File: src/rtl/beat_pkg.sv
// Shared types and helpers for the one-hot beat generator.
package beat_pkg;

  typedef enum logic {
    IDLE = 1'b0,
    RUN  = 1'b1
  } beat_state_e;

  // A requested length of 0 or anything above the maximum runs a full-length cycle.
  function automatic int unsigned clamp_len(input int unsigned req, input int unsigned max_beats);
    return ((req == 0) || (req > max_beats)) ? max_beats : req;
  endfunction

endpackage

File: src/rtl/beat_decode.sv
// Decodes the active beat index into the one-hot T vector; all-zero when not running.
module beat_decode #(
  parameter int unsigned MAX_BEATS = 4,
  parameter int unsigned LEN_W     = $clog2(MAX_BEATS + 1)
) (
  input  logic                 active,
  input  logic [LEN_W-1:0]     beat_idx,
  output logic [MAX_BEATS-1:0] onehot_c
);

  always_comb begin
    onehot_c = '0;
    for (int i = 0; i < MAX_BEATS; i++) begin
      onehot_c[i] = active && (beat_idx == LEN_W'(i));
    end
  end

endmodule

File: src/rtl/beat_generator.sv
// Variable-length one-hot beat generator with hold, run/stop and a completed-cycle counter.
// Optional single-step input enabled by defining BEAT_STEP_EN.
module beat_generator
  import beat_pkg::*;
#(
  parameter  int unsigned MAX_BEATS = 4,
  parameter  int unsigned CNT_W     = 16,
  localparam int unsigned LEN_W     = $clog2(MAX_BEATS + 1)
) (
  input  logic                 clk,
  input  logic                 rst,
  input  logic                 run,
  input  logic                 hold,
  input  logic [LEN_W-1:0]     len,
`ifdef BEAT_STEP_EN
  input  logic                 step,
`endif
  output logic [MAX_BEATS-1:0] T,
  output logic [LEN_W-1:0]     beat_idx,
  output logic                 cyc_last,
  output logic [CNT_W-1:0]     cyc_count
);

  beat_state_e      state_q, state_d;
  logic [LEN_W-1:0] idx_q, idx_d;
  logic [LEN_W-1:0] len_q, len_d;
  logic [CNT_W-1:0] cnt_q, cnt_d;
  logic [LEN_W-1:0] len_clamped;
  logic             start;
  logic             last;

  assign len_clamped = LEN_W'(clamp_len(32'(len), MAX_BEATS));
  assign last        = (state_q == RUN) && (idx_q == LEN_W'(len_q - LEN_W'(1)));

`ifdef BEAT_STEP_EN
  assign start = run || step;
`else
  assign start = run;
`endif

  // Next-state: a started cycle always runs to its last beat; run only decides what follows.
  always_comb begin
    state_d = state_q;
    idx_d   = idx_q;
    len_d   = len_q;
    cnt_d   = cnt_q;
    case (state_q)
      IDLE: begin
        if (start) begin
          state_d = RUN;
          idx_d   = '0;
          len_d   = len_clamped;
        end
      end
      RUN: begin
        if (!hold) begin
          if (last) begin
            cnt_d = cnt_q + CNT_W'(1);
            idx_d = '0;
            if (run) begin
              len_d = len_clamped;
            end else begin
              state_d = IDLE;
            end
          end else begin
            idx_d = idx_q + LEN_W'(1);
          end
        end
      end
      default: begin
        state_d = IDLE;
        idx_d   = '0;
      end
    endcase
  end

  always_ff @(posedge clk) begin
    if (rst) begin
      state_q <= IDLE;
      idx_q   <= '0;
      len_q   <= LEN_W'(MAX_BEATS);
      cnt_q   <= '0;
    end else begin
      state_q <= state_d;
      idx_q   <= idx_d;
      len_q   <= len_d;
      cnt_q   <= cnt_d;
    end
  end

  beat_decode #(
    .MAX_BEATS (MAX_BEATS),
    .LEN_W     (LEN_W)
  ) u_decode (
    .active   (state_q == RUN),
    .beat_idx (idx_q),
    .onehot_c (T)
  );

  assign beat_idx  = idx_q;
  assign cyc_last  = last;
  assign cyc_count = cnt_q;

endmodule

File: config.mk
export PLATFORM = ihp-sg13g2
export DESIGN_NAME = beat_generator
export DESIGN_NICKNAME = d
export VERILOG_FILES = /design/src/rtl/beat_pkg.sv /design/src/rtl/beat_decode.sv /design/src/rtl/beat_generator.sv
export SDC_FILE = /design/constraint.sdc
export NUM_CORES = 1
export LEC_CHECK = 0
export ABC_CLOCK_PERIOD_IN_PS = 1250
export BUFFER_PORTS_ARGS = -buffer_cell sg13g2_buf_4
export CAP_MARGIN = 20
export CORE_MARGIN = 18
export CORE_UTILIZATION = 50
export DETAILED_ROUTE_END_ITERATION = 7
export PLACE_DENSITY = 0.77
export SLEW_MARGIN = 5
export SYNTH_ARGS = -nofsm -noshare
export SYNTH_HDL_FRONTEND = slang
export SYNTH_SLANG_ARGS = --single-unit
File: constraint.sdc
create_clock -name clk -period 1.25 [get_ports clk]
set_input_delay 0.25 -clock clk [delete_from_list [all_inputs] [get_ports clk]]
set_output_delay 0.25 -clock clk [all_outputs]
set_load 0.05 [all_outputs]
==> key figures, run 1 <==
Global route
  – Total GRT Usage: 6.48%
  – Vias in the first global route: between 1000 and 1500
  – Initial antenna violation count: 0
  – First-pass GRT wire length: about 8000 um
  – Largest net degree at the start of global routing: 9
  – Global route overflow: 0

Clock tree
  – CTS tree: done
  – Worst-path clk slew: 50 ps
  – CTS Buf Count: 5
  – Worst-Skew Late Latency: 190 ps
  – CTS sink count: 23
  – Root Buffer: buf_4
  – H-tree lvl count: 2
  – Clk buf depth: 2
  – Hold-fix buffers, CTS: 0

Timing
  – Final setup fails: 18
  – Final worst slack: -102 ps
  – Slew headroom: between 90 and 100%
  – Final hold slack: 211 ps
  – Fmax: roughly 740 MHz
  – RSZ-0062 raised after global routing: yes
  – Crit share post-route: 108%
  – Clk_skew: about 3.5 ps
  – Max-fanout violation count: 0
  – Worst Max-Slew Pin Slew: 185 ps
  – Fin. max-slew vios: 0
  – Min Tclk post-route: 1350 ps
  – Final hold vios: 0

Cells and area
  – Synth-to-Final Area Change: 40.8%
  – Diodes inserted: 0
  – Final cell count without fillers: 246
  – Filler instances: 204
  – Design Area, Final: between 3000 and 4000 um2
  – Nets: 252
  – Fraction of layout cells with a size suffix above 1: 28.0%

Die
  – Standard-cell row count: 18
  – Starting Density: 52.6%
  – Well Taps: 0
  – # IOs: 31
  – Height of the die: 107 um
  – Die width: 107 um
  – Die ar.: 11500 um2
  – Core ar.: between 4000 and 5000 um2

Critical path
  – Worst path slowest cell: dfrbpq_2
  – WP data required: 1000 ps
  – Kind of critical path: reg -> out
  – CP Capture Type: output pin
  – CP Launch Type: flip-flop
  – Largest stage delay, worst path: 200 ps
  – Reg-to-reg startpoint: beat_idx[2]
  – Worst R2R Path Depth: 8
  – Reg2reg setup slack: -90 ps
  – Peak fanout along the critical path: 4
  – CP arrival: 1100 ps
  – Crit Reg-Reg Endpoint: len_q[0]
  – Worst path cell trace: xnor2_1 -> and4_1 -> a221oi_1 -> buf_2 -> nor2b_2 -> buf_8
  – CP Launch Point: beat_idx[2]

Route
  – Post-Route WL: 5290 um
  – Drt first pass iters: 4
  – Initial DRC count: 62
  – Post-route ant nets: 0
  – Routed Metal3 length: 1910 um
  – Avg WL per Cell: ~21 um
  – Vias per cell: 5.44
  – Via count: 1339
  – Metal4 WL: 154 um
  – DRC Markers: 0
  – Wl on Metal2: 3220 um

Run status
  – Failing checks: setup timing
  – Status: finished with violations

Power and ir drop
  – VDD IR max: 3530 uV
  – P per Cell Area: roughly 400 nW/um2
  – Leakage: 103 nW
  – Total power: 1.44 mW

Hold path
  – Hold Path Depth: 2
  – Hold crit path type: in -> reg
  – Hold_sp: rst
  – Hold worst-path end: state_q

Synthesis
  – Cells after synthesis: between 150 and 200
  – Synth Flop Type: dfrbpq_1
  – Synth cell count leaders: 23 x dfrbpq_1, 19 x nor2_1, 14 x mux2_1, 14 x nor3_1, 13 x nor2b_1
  – Largest cells by area after synthesis: dfrbpq_1 45%, mux2_1 10%, nor2_1 5.5%, nor3_1 5.0%, nor2b_1 4.7%
  – Warnings, synthesis: 1
  – Sequential area share after synthesis: between 40% and 50%
  – Synth Register Bits: 23
  – Area leader, netlist: dfrbpq_1
  – Yosys top cell area share: 44.6%
  – Count of cell types in the netlist: 26
  – Most common cell in the netlist: dfrbpq_1
  – Avg Cell Area, Syn: 15.7 um2
  – Syn Std Cell Area: ~2500 um2

Placement
  – Placed cells: 227
  – DP HPWL: roughly 4000 um
  – Port buffer count: 30
  – Pre-CTS setup slack: -38.7 ps
  – GPL Wtd Cong: 0.490
  – Post-DP Area: 3260 um2

Run
  – Max_cap viols: 0
[cell families (layout without fill, tap and decap cells)]
group           Yosys count  in the layout  share of synthesized area, %
flops                    23             23                          44.6
other cells               1             23                         0.287
mux                      14             14                          10.1
buf+inv                  18             81                          5.60
simple gates             85             85                          31.7
compound gates           18             18                          6.68
xor+xnor                  2              2                          1.15
[cell usage in the layout, fill, tap and decap left out, types with 3 or more instances in the layout]
cell type,count
a21oi_1,9
buf_1,25
buf_2,5
buf_4,35
buf_8,4
dfrbpq_1,15
dfrbpq_2,8
inv_1,12
mux2_1,14
nand2_1,3
nand2b_1,6
nand3_1,4
nand3b_1,3
nand4_1,4
nor2_1,19
nor2b_1,12
nor3_1,5
nor3_2,11
o21ai_1,7
or3_1,5
tiehi,23
[metrics by stage]
stage | TNS [ps] | utilization [%]
global route | -2580 | 74.1
detailed placement | -163 | 68.0
CTS | -113 | 71.6
floorplan | -355 | -
finish | -747 | 74.1
global placement | 0 | 68.0
[layout make-up]
| cell class | count | area [um2] | area share, % |
|---|---|---|---|
| Multi-Input combinational cell | 119 | 1360 | 38.1 |
| Clock inverter | 1 | 5.44 | 0.153 |
| Timing Repair Buffer | 62 | 742 | 20.8 |
| Sequential cell | 23 | 1140 | 32.1 |
| Tie cell | 23 | 167 | 4.69 |
| Clock buffer | 7 | 87.1 | 2.45 |
| Inverter | 11 | 59.9 | 1.68 |
[worst max-delay path by stage]
| stage | depth (start not counted) | slack (ps) | endpoint |
|---|---|---|---|
| finish | 6 | -100 | cyc_last |
| detailed placement | 7 | -40 | cyc_count[1] |
| global placement | 7 | 20 | cyc_count[1] |
| CTS | 6 | -70 | cyc_last |
| floorplan | 6 | -70 | cyc_last |
| global route | 6 | -200 | cyc_last |
[sequential cells by signal, summed over array words and instances (netlist names)]
signal     count
cyc_count     16
beat_idx       3
len_q          3
state_q        1
[repair_timing]
action / 4_1_cts / 5_1_grt
setup endpoints to repair: 14 / 21
setup buffers: 8 / 4
gates resized for setup: 5 / 13
pin swaps: 3 / 5
cloned: 0 / 0
[worst max-delay path: cells and delay by family (launching register included)]
kind,cells,cell delay (ps)
AOI/OAI and AO/OA,1,100
xor gates and xnor gates,1,130
buffers and inverters,2,230
DFF,1,200
and+or+nand+nor,2,260
[routing by layer]
metal | vias to the layer above | track usage (%) | part of all wire [%]
Metal1 | 725 | - | -
Metal2 | 582 | 18.2 | 61
Metal3 | 32 | 8.86 | 36
Metal4 | 0 | 0 | 2.9
Metal5 | - | 0 | 0
[report_power, final]
part | internal, mW | switching (mW)
registers | 1.00 | 0.00562
logic | 0.0440 | 0.0630
clock network | 0.168 | 0.163
total | 1.21 | 0.232
Power figures use the tool's default switching activity.
==> run 2, diff against run 1 <==
--- a/config.mk
+++ b/config.mk
@@ -5,7 +5,7 @@
 export SDC_FILE = /design/constraint.sdc
 export NUM_CORES = 1
 export LEC_CHECK = 0
-export ABC_CLOCK_PERIOD_IN_PS = 1250
+export ABC_CLOCK_PERIOD_IN_PS = 1100
 export BUFFER_PORTS_ARGS = -buffer_cell sg13g2_buf_4
 export CAP_MARGIN = 20
 export CORE_MARGIN = 18
@@ -15,4 +15,5 @@
 export SLEW_MARGIN = 5
 export SYNTH_ARGS = -nofsm -noshare
 export SYNTH_HDL_FRONTEND = slang
+export SYNTH_HIERARCHICAL = 1
 export SYNTH_SLANG_ARGS = --single-unit
==> constraint.sdc (replaced) <==
create_clock -name clk -period 1.1 [get_ports clk]
set_input_delay 0.22 -clock clk [delete_from_list [all_inputs] [get_ports clk]]
set_output_delay 0.22 -clock clk [all_outputs]
set_load 0.05 [all_outputs]
==> run 2 against run 1 <==
Compared with the run above: largest power group unchanged; utilization rose by 5.1 points; non-clock buffer count rose by 18; design area is 9.1% higher; total power increased by 15%; synthesized area is 3.5% higher; clock power rose by 17%; critical path type unchanged; the flow still finishes with violations (setup timing).
==> key figures, run 2 <==
Critical path
  – CP Launch Type: flip-flop
  – CP arrival: 1120 ps (+20 ps)
  – Peak fanout along the critical path: 3 (-1)
  – Kind of critical path: reg -> out
  – WP data required: 880 ps (-120 ps)
  – Reg2reg setup slack: -210 ps (-120 ps)
  – CP Capture Type: output pin

Global route
  – Initial antenna violation count: 0 (unchanged)
  – First-pass GRT wire length: 8580 um (+7.5%)
  – Largest net degree at the start of global routing: 9 (unchanged)
  – Global route overflow: 0 (unchanged)
  – Total GRT Usage: 6.38% (-0.096 points)
  – Vias in the first global route: 1419 (+12%)

Synthesis
  – Count of cell types in the netlist: 29 (+12%)
  – Avg Cell Area, Syn: 15.5 um2 (-1.4%)
  – Area leader, netlist: dfrbpq_1
  – Syn Std Cell Area: 2620 um2 (+3.5%)
  – Synth Flop Type: dfrbpq_1
  – Synth Register Bits: 23 (unchanged)
  – Sequential area share after synthesis: 43.1% (-1.5 points)
  – Synth cell count leaders: 23 x dfrbpq_1, 20 x nor2_1, 18 x nor3_1, 17 x mux2_1, 14 x inv_1
  – Cells after synthesis: 169 (+5.0%)
  – Largest cells by area after synthesis: dfrbpq_1 43%, mux2_1 12%, nor3_1 6.2%, nor2_1 5.5%, nor2b_1 4.5%
  – Most common cell in the netlist: dfrbpq_1
  – Yosys top cell area share: 43.1% (-1.5 points)
  – Warnings, synthesis: 4 (+3)

Timing
  – Slew headroom: 92.7% (about the same)
  – Worst Max-Slew Pin Slew: 184 ps (-1.64 ps)
  – RSZ-0062 raised after global routing: yes
  – Final worst slack: -237 ps (-135 ps)
  – Crit share post-route: 122%
  – Final setup fails: 28 (+10)
  – Min Tclk post-route: 1340 ps
  – Fmax: 748 MHz
  – Final hold vios: 0 (unchanged)
  – Fin. max-slew vios: 0 (unchanged)
  – Clk_skew: 9.51 ps (+6.06 ps)
  – Max-fanout violation count: 0 (unchanged)

Clock tree
  – Worst-Skew Late Latency: 200 ps (about the same)
  – Clk buf depth: 2 (unchanged)
  – Root Buffer: buf_4
  – Worst-path clk slew: 40 ps (about the same)
  – CTS sink count: 23 (unchanged)
  – CTS Buf Count: 5 (unchanged)
  – H-tree lvl count: 2 (unchanged)
  – Hold-fix buffers, CTS: 0 (unchanged)
  – CTS tree: done

Die
  – # IOs: 31 (unchanged)
  – Standard-cell row count: 18 (unchanged)
  – Core ar.: 4900 um2 (+2.0%)
  – Starting Density: 53.4% (+0.76 points)
  – Die ar.: 11700 um2 (+2.3%)
  – Height of the die: 108 um (+1.2%)
  – Die width: 108 um (+1.2%)
  – Well Taps: 0 (unchanged)

Route
  – Metal4 WL: 143 um (-7.1%)
  – Post-Route WL: 5090 um (-3.8%)
  – Post-route ant nets: 0 (unchanged)
  – Drt first pass iters: 5 (+1)
  – Avg WL per Cell: 18.9 um (-12%)
  – DRC Markers: 0 (unchanged)
  – Routed Metal3 length: 1980 um (+3.8%)
  – Wl on Metal2: 2960 um (-8.1%)
  – Vias per cell: 5.17 (-5.1%)
  – Via count: 1390 (+3.8%)
  – Initial DRC count: 75 (+21%)

Placement
  – Pre-CTS setup slack: -154 ps (-115 ps)
  – Placed cells: 258 (+14%)
  – Port buffer count: 30 (unchanged)
  – GPL Wtd Cong: 0.518 (+5.8%)
  – DP HPWL: 4000 um (+1.3%)

Hold path
  – Hold crit path type: in -> reg

Run status
  – Status: finished with violations
  – Failing checks: setup timing

Power and ir drop
  – Leakage: 93.9 nW (-9.3%)
  – VDD IR max: 5980 uV (+70%)
  – Total power: 1.66 mW (+15%)
  – P per Cell Area: 428 nW/um2 (+5.5%)

Cells and area
  – Commonest non-fill, non-tap cells in the layout: 35 x buf_1, 32 x buf_4, 23 x tiehi
  – Synth-to-Final Area Change: 48.4%
  – Fraction of layout cells with a size suffix above 1: 32.7% (+4.7 points)
  – Most common cell after layout, fill and taps aside: buf_1
  – Diodes inserted: 0 (unchanged)
  – Filler instances: 202 (-0.98%)
  – Largest register FFs: 16 (unchanged)
  – Final cell count without fillers: 269 (+9.3%)
  – Nets: 275 (+9.1%)
  – Final Core Density: 79.3% (+5.1 points)

Run
  – Max_cap viols: 0 (unchanged)
run 2: cell count changes after synthesis, moves of 2 or more:
cell     change
inv_1        +3
or3_1        -3
a21oi_1      -4
nand2_1      +2
mux2_1       +3
nor3_1       +4
buf_1        +3
run 2: final timing paths:
kind            startpoint       endpoint  depth (start not counted)
max               len_q[2]       cyc_last                          7
min                    rst   cyc_count[3]                          2
max reg2reg       len_q[2]   cyc_count[4]                          9
min reg2reg  cyc_count[15]  cyc_count[15]                          2
run 2: timing repair:
item,CTS,global route
setup buffers,2,1
resized for setup,15,18
pin swaps,4,13
cloned,0,0
endpoints found under the setup margin,27,28
run 2: area by class of cell:
| class | count | area, um2 | area share [%] |
|---|---|---|---|
| Clock buffer | 7 | 87.1 | 2.24 |
| Clock inverter | 1 | 5.44 | 0.140 |
| Inverter | 14 | 78.0 | 2.01 |
| Multi-Input combinational cell | 121 | 1440 | 37.1 |
| Sequential cell | 23 | 1150 | 29.6 |
| Tie cell | 23 | 167 | 4.30 |
| Timing Repair Buffer | 80 | 958 | 24.7 |
run 2: worst max-delay path, cell delays in order (launching register included):
cell and delay [ps]:
dfrbpq_2 190, xnor2_1 140, buf_1 100, a221oi_1 190, buf_8 130, buf_8 70, nor2_2 30, buf_8 90
run 2: power by group:
group          switching (mW)  internal (mW)
Sequential            0.00536           1.14
Combinational          0.0758         0.0574
Clock                   0.195          0.191
run 2: cell families after synthesis:
kind of cell              share of synthesized area [%]
buffers and inverters                              7.21
other                                             0.277
muxes                                              11.8
and+or+nand+nor                                    31.3
DFF                                                43.1
xor gates and xnor gates                           1.11
AOI/OAI and AO/OA                                  5.27
run 2: per-layer routing:
layer   vias to the layer above  global-route usage (%)  part of all wire, %
Metal5                        -                       0                    0
Metal4                        0                       0                  2.8
Metal3                       26                    8.95                   39
Metal2                      593                    17.8                   58
Metal1                      771                       -                    -
run 2: stage by stage:
stage / setup TNS (ps) / hold slack, ps / cell area [um2]
6_report: -3390 / 181 / 3880
5_1_grt: -6100 / 172 / 3880
4_1_cts: -4340 / 175 / 3760
3_5_place_dp: -1910 / 375 / 3540
3_3_place_gp: -1220 / 369 / 3540
2_1_floorplan: -1370 / 311 / 2820
==> run 3, diff against run 2 <==
--- a/config.mk
+++ b/config.mk
@@ -5,13 +5,14 @@
 export SDC_FILE = /design/constraint.sdc
 export NUM_CORES = 1
 export LEC_CHECK = 0
-export ABC_CLOCK_PERIOD_IN_PS = 1100
+export ABC_CLOCK_PERIOD_IN_PS = 1600
 export BUFFER_PORTS_ARGS = -buffer_cell sg13g2_buf_4
 export CAP_MARGIN = 20
 export CORE_MARGIN = 18
-export CORE_UTILIZATION = 50
+export CORE_UTILIZATION = 55
 export DETAILED_ROUTE_END_ITERATION = 7
 export PLACE_DENSITY = 0.77
+export REMOVE_ABC_BUFFERS = 1
 export SLEW_MARGIN = 5
 export SYNTH_ARGS = -nofsm -noshare
 export SYNTH_HDL_FRONTEND = slang
==> constraint.sdc (replaced) <==
create_clock -name clk -period 1.6 [get_ports clk]
set_input_delay 0.32 -clock clk [delete_from_list [all_inputs] [get_ports clk]]
set_output_delay 0.32 -clock clk [all_outputs]
set_load 0.05 [all_outputs]
==> run 3 against run 2 <==
Compared with the run above: the run now ends clean; final cell count decreased by 12%; combinational power decreased by 44%; worst setup slack improved by 350 ps; die area decreased by 6.1%; clock-buffer cell count decreased by 2; utilization decreased by 8.7 points; design area decreased by 15%; hold slack improved by 110 ps; global-route usage about the same.
==> key figures, run 3 (synthesized netlist as in run 2, its figures left out) <==
Clock tree
  – Hold-fix buffers, CTS: 0 (unchanged)
  – Clk buf depth: 2 (unchanged)
  – Worst-path clk slew: 70 ps (+30 ps)
  – CTS tree: done
  – H-tree lvl count: 2 (unchanged)
  – CTS Buf Count: 5 (unchanged)
  – CTS sink count: 23 (unchanged)
  – Root Buffer: buf_2
  – Worst-Skew Late Latency: 200 ps (about the same)

Cells and area
  – Largest register FFs: 16 (unchanged)
  – Final cell count without fillers: 237 (-12%)
  – Final Core Density: 70.6% (-8.7 points)
  – Diodes inserted: 0 (unchanged)
  – Filler instances: 225 (+11%)
  – Nets: 245 (-11%)
  – Fraction of layout cells with a size suffix above 1: 16.9% (-16 points)
  – Commonest non-fill, non-tap cells in the layout: 30 x buf_4, 23 x dfrbpq_1, 23 x tiehi
  – Most common cell after layout, fill and taps aside: buf_4
  – Synth-to-Final Area Change: 26.0%
  – Design Area, Final: 3300 um2 (-15%)

Timing
  – Final hold vios: 0 (unchanged)
  – Clk_skew: 8.40 ps (-1.11 ps)
  – Final setup fails: 0 (-100%)
  – Worst Max-Slew Pin Slew: 289 ps (+105 ps)
  – Fin. max-slew vios: 0 (unchanged)
  – Min Tclk post-route: 1490 ps
  – Slew headroom: 88.5% (-4.2 points)
  – Final hold slack: 291 ps (+110 ps)
  – Fmax: 673 MHz
  – Crit share post-route: 92.8%
  – Max-fanout violation count: 0 (unchanged)

Global route
  – Largest net degree at the start of global routing: 9 (unchanged)
  – First-pass GRT wire length: 7680 um (-11%)
  – Vias in the first global route: 1297 (-8.6%)
  – Global route overflow: 0 (unchanged)
  – Total GRT Usage: 6.34% (-0.041 points)
  – Initial antenna violation count: 0 (unchanged)

Route
  – DRC Markers: 0 (unchanged)
  – Wl on Metal2: 2660 um (-10%)
  – Post-Route WL: 4730 um (-7.0%)
  – Routed Metal3 length: 1860 um (-6.2%)
  – Drt first pass iters: 4 (-1)
  – Post-route ant nets: 0 (unchanged)
  – Initial DRC count: 89 (+19%)
  – Vias per cell: 5.56 (+7.6%)
  – Avg WL per Cell: 20.0 um (+5.5%)
  – Via count: 1318 (-5.2%)
  – Metal4 WL: 215 um (+50%)

Die
  – # IOs: 31 (unchanged)
  – Die ar.: 11000 um2 (-6.1%)
  – Core ar.: 4670 um2 (-4.7%)
  – Starting Density: 56.0% (+2.6 points)
  – Well Taps: 0 (unchanged)
  – Height of the die: 105 um (-3.1%)
  – Standard-cell row count: 18 (unchanged)
  – Die width: 105 um (-3.1%)

Power and ir drop
  – P per Cell Area: 316 nW/um2 (-26%)
  – Sw frac: 16.5% (-0.12 points)
  – Internal power: 0.868 mW (-37%)
  – Switching power: 0.172 mW (-38%)
  – VDD IR max: 2900 uV (-51%)
  – Leakage: 105 nW (+11%)
  – Sequential share of power: 74.9% (+6.1 points)
  – Combinational Power Share: 7.2% (-0.8 points)
  – Power share of the clock group: 17.9% (-5.3 points)

Critical path
  – Peak fanout along the critical path: 6 (+3)
  – CP arrival: 1170 ps (+50 ps)
  – Worst R2R Path Depth: 7 (-2)
  – CP Launch Type: flip-flop
  – CP Capture Type: output pin
  – WP data required: 1280 ps (+400 ps)
  – Reg2reg setup slack: 240 ps (+450 ps)
  – Kind of critical path: reg -> out

Hold path
  – Hold Path Depth: 3 (+1)
  – Hold crit path type: in -> reg

Run status
  – Status: finished clean

Placement
  – GPL Wtd Cong: 0.472 (-9.0%)
  – Placed cells: 228 (-12%)
  – Post-DP Area: 3220 um2 (-9.0%)
  – Port buffer count: 30 (unchanged)
  – DP HPWL: 3720 um (-7.2%)

Run
  – Max_cap viols: 0 (unchanged)
[run 3: stage by stage]
step | setup TNS, ps | setup slack [ps] | power, mW
after global placement | 0 | 198 | 0.865
after CTS | 0 | 76.6 | 1.04
after floorplan | -5880 | -557 | 0.834
after global routing | -1.42 | -1.42 | 1.07
final | 0 | 115 | 1.04
after detailed placement | 0 | 152 | 0.867
[run 3: area by class of cell]
class	instances	area, um2	share of cell area [%]
clock buffer	5	45.4	1.38
clock inverter	1	5.44	0.165
inverter	14	76.2	2.31
multi-input combinational	121	1290	39.2
sequential	23	1130	34.2
tie	23	167	5.06
timing repair buffer	50	582	17.7
[run 3: routing by layer]
metal	share of wire (%)	up-vias	track usage (%)
Metal3	39	42	8.98
Metal5	0	-	0
Metal2	56	570	17.4
Metal1	-	706	-
Metal4	4.5	0	0.0897
[run 3: power groups by stage]
stage                     Clock (mW)  Combinational [mW]  Sequential, mW
after global routing           0.215              0.0822           0.778
after global placement             0              0.0706           0.794
after detailed placement           0              0.0725           0.795
final                          0.186              0.0746           0.779
after CTS                      0.190              0.0730           0.779
after floorplan                    0              0.0372           0.797
[run 3: path summary, 6_finish.rpt]
| kind | start | to |
|---|---|---|
| worst max register to register | beat_idx[2] | cyc_count[1] |
| worst min-delay path | run | state_q |
| worst max-delay path | beat_idx[2] | cyc_last |
| worst min register to register | state_q | state_q |
[run 3: timing repair]
item / 4_1_cts / 5_1_grt
setup buffers: 0 / 3
resized for setup: 0 / 1
endpoints found under the hold margin: 0 / 0
setup endpoints to repair: 0 / 1
[run 3: critical path, stage by stage (launching register included)]
cell and delay (ps):
dfrbpq_1 230, xnor2_1 140, nor4_1 170, a221oi_1 90, buf_2 130, nor2_1 70, buf_4 140
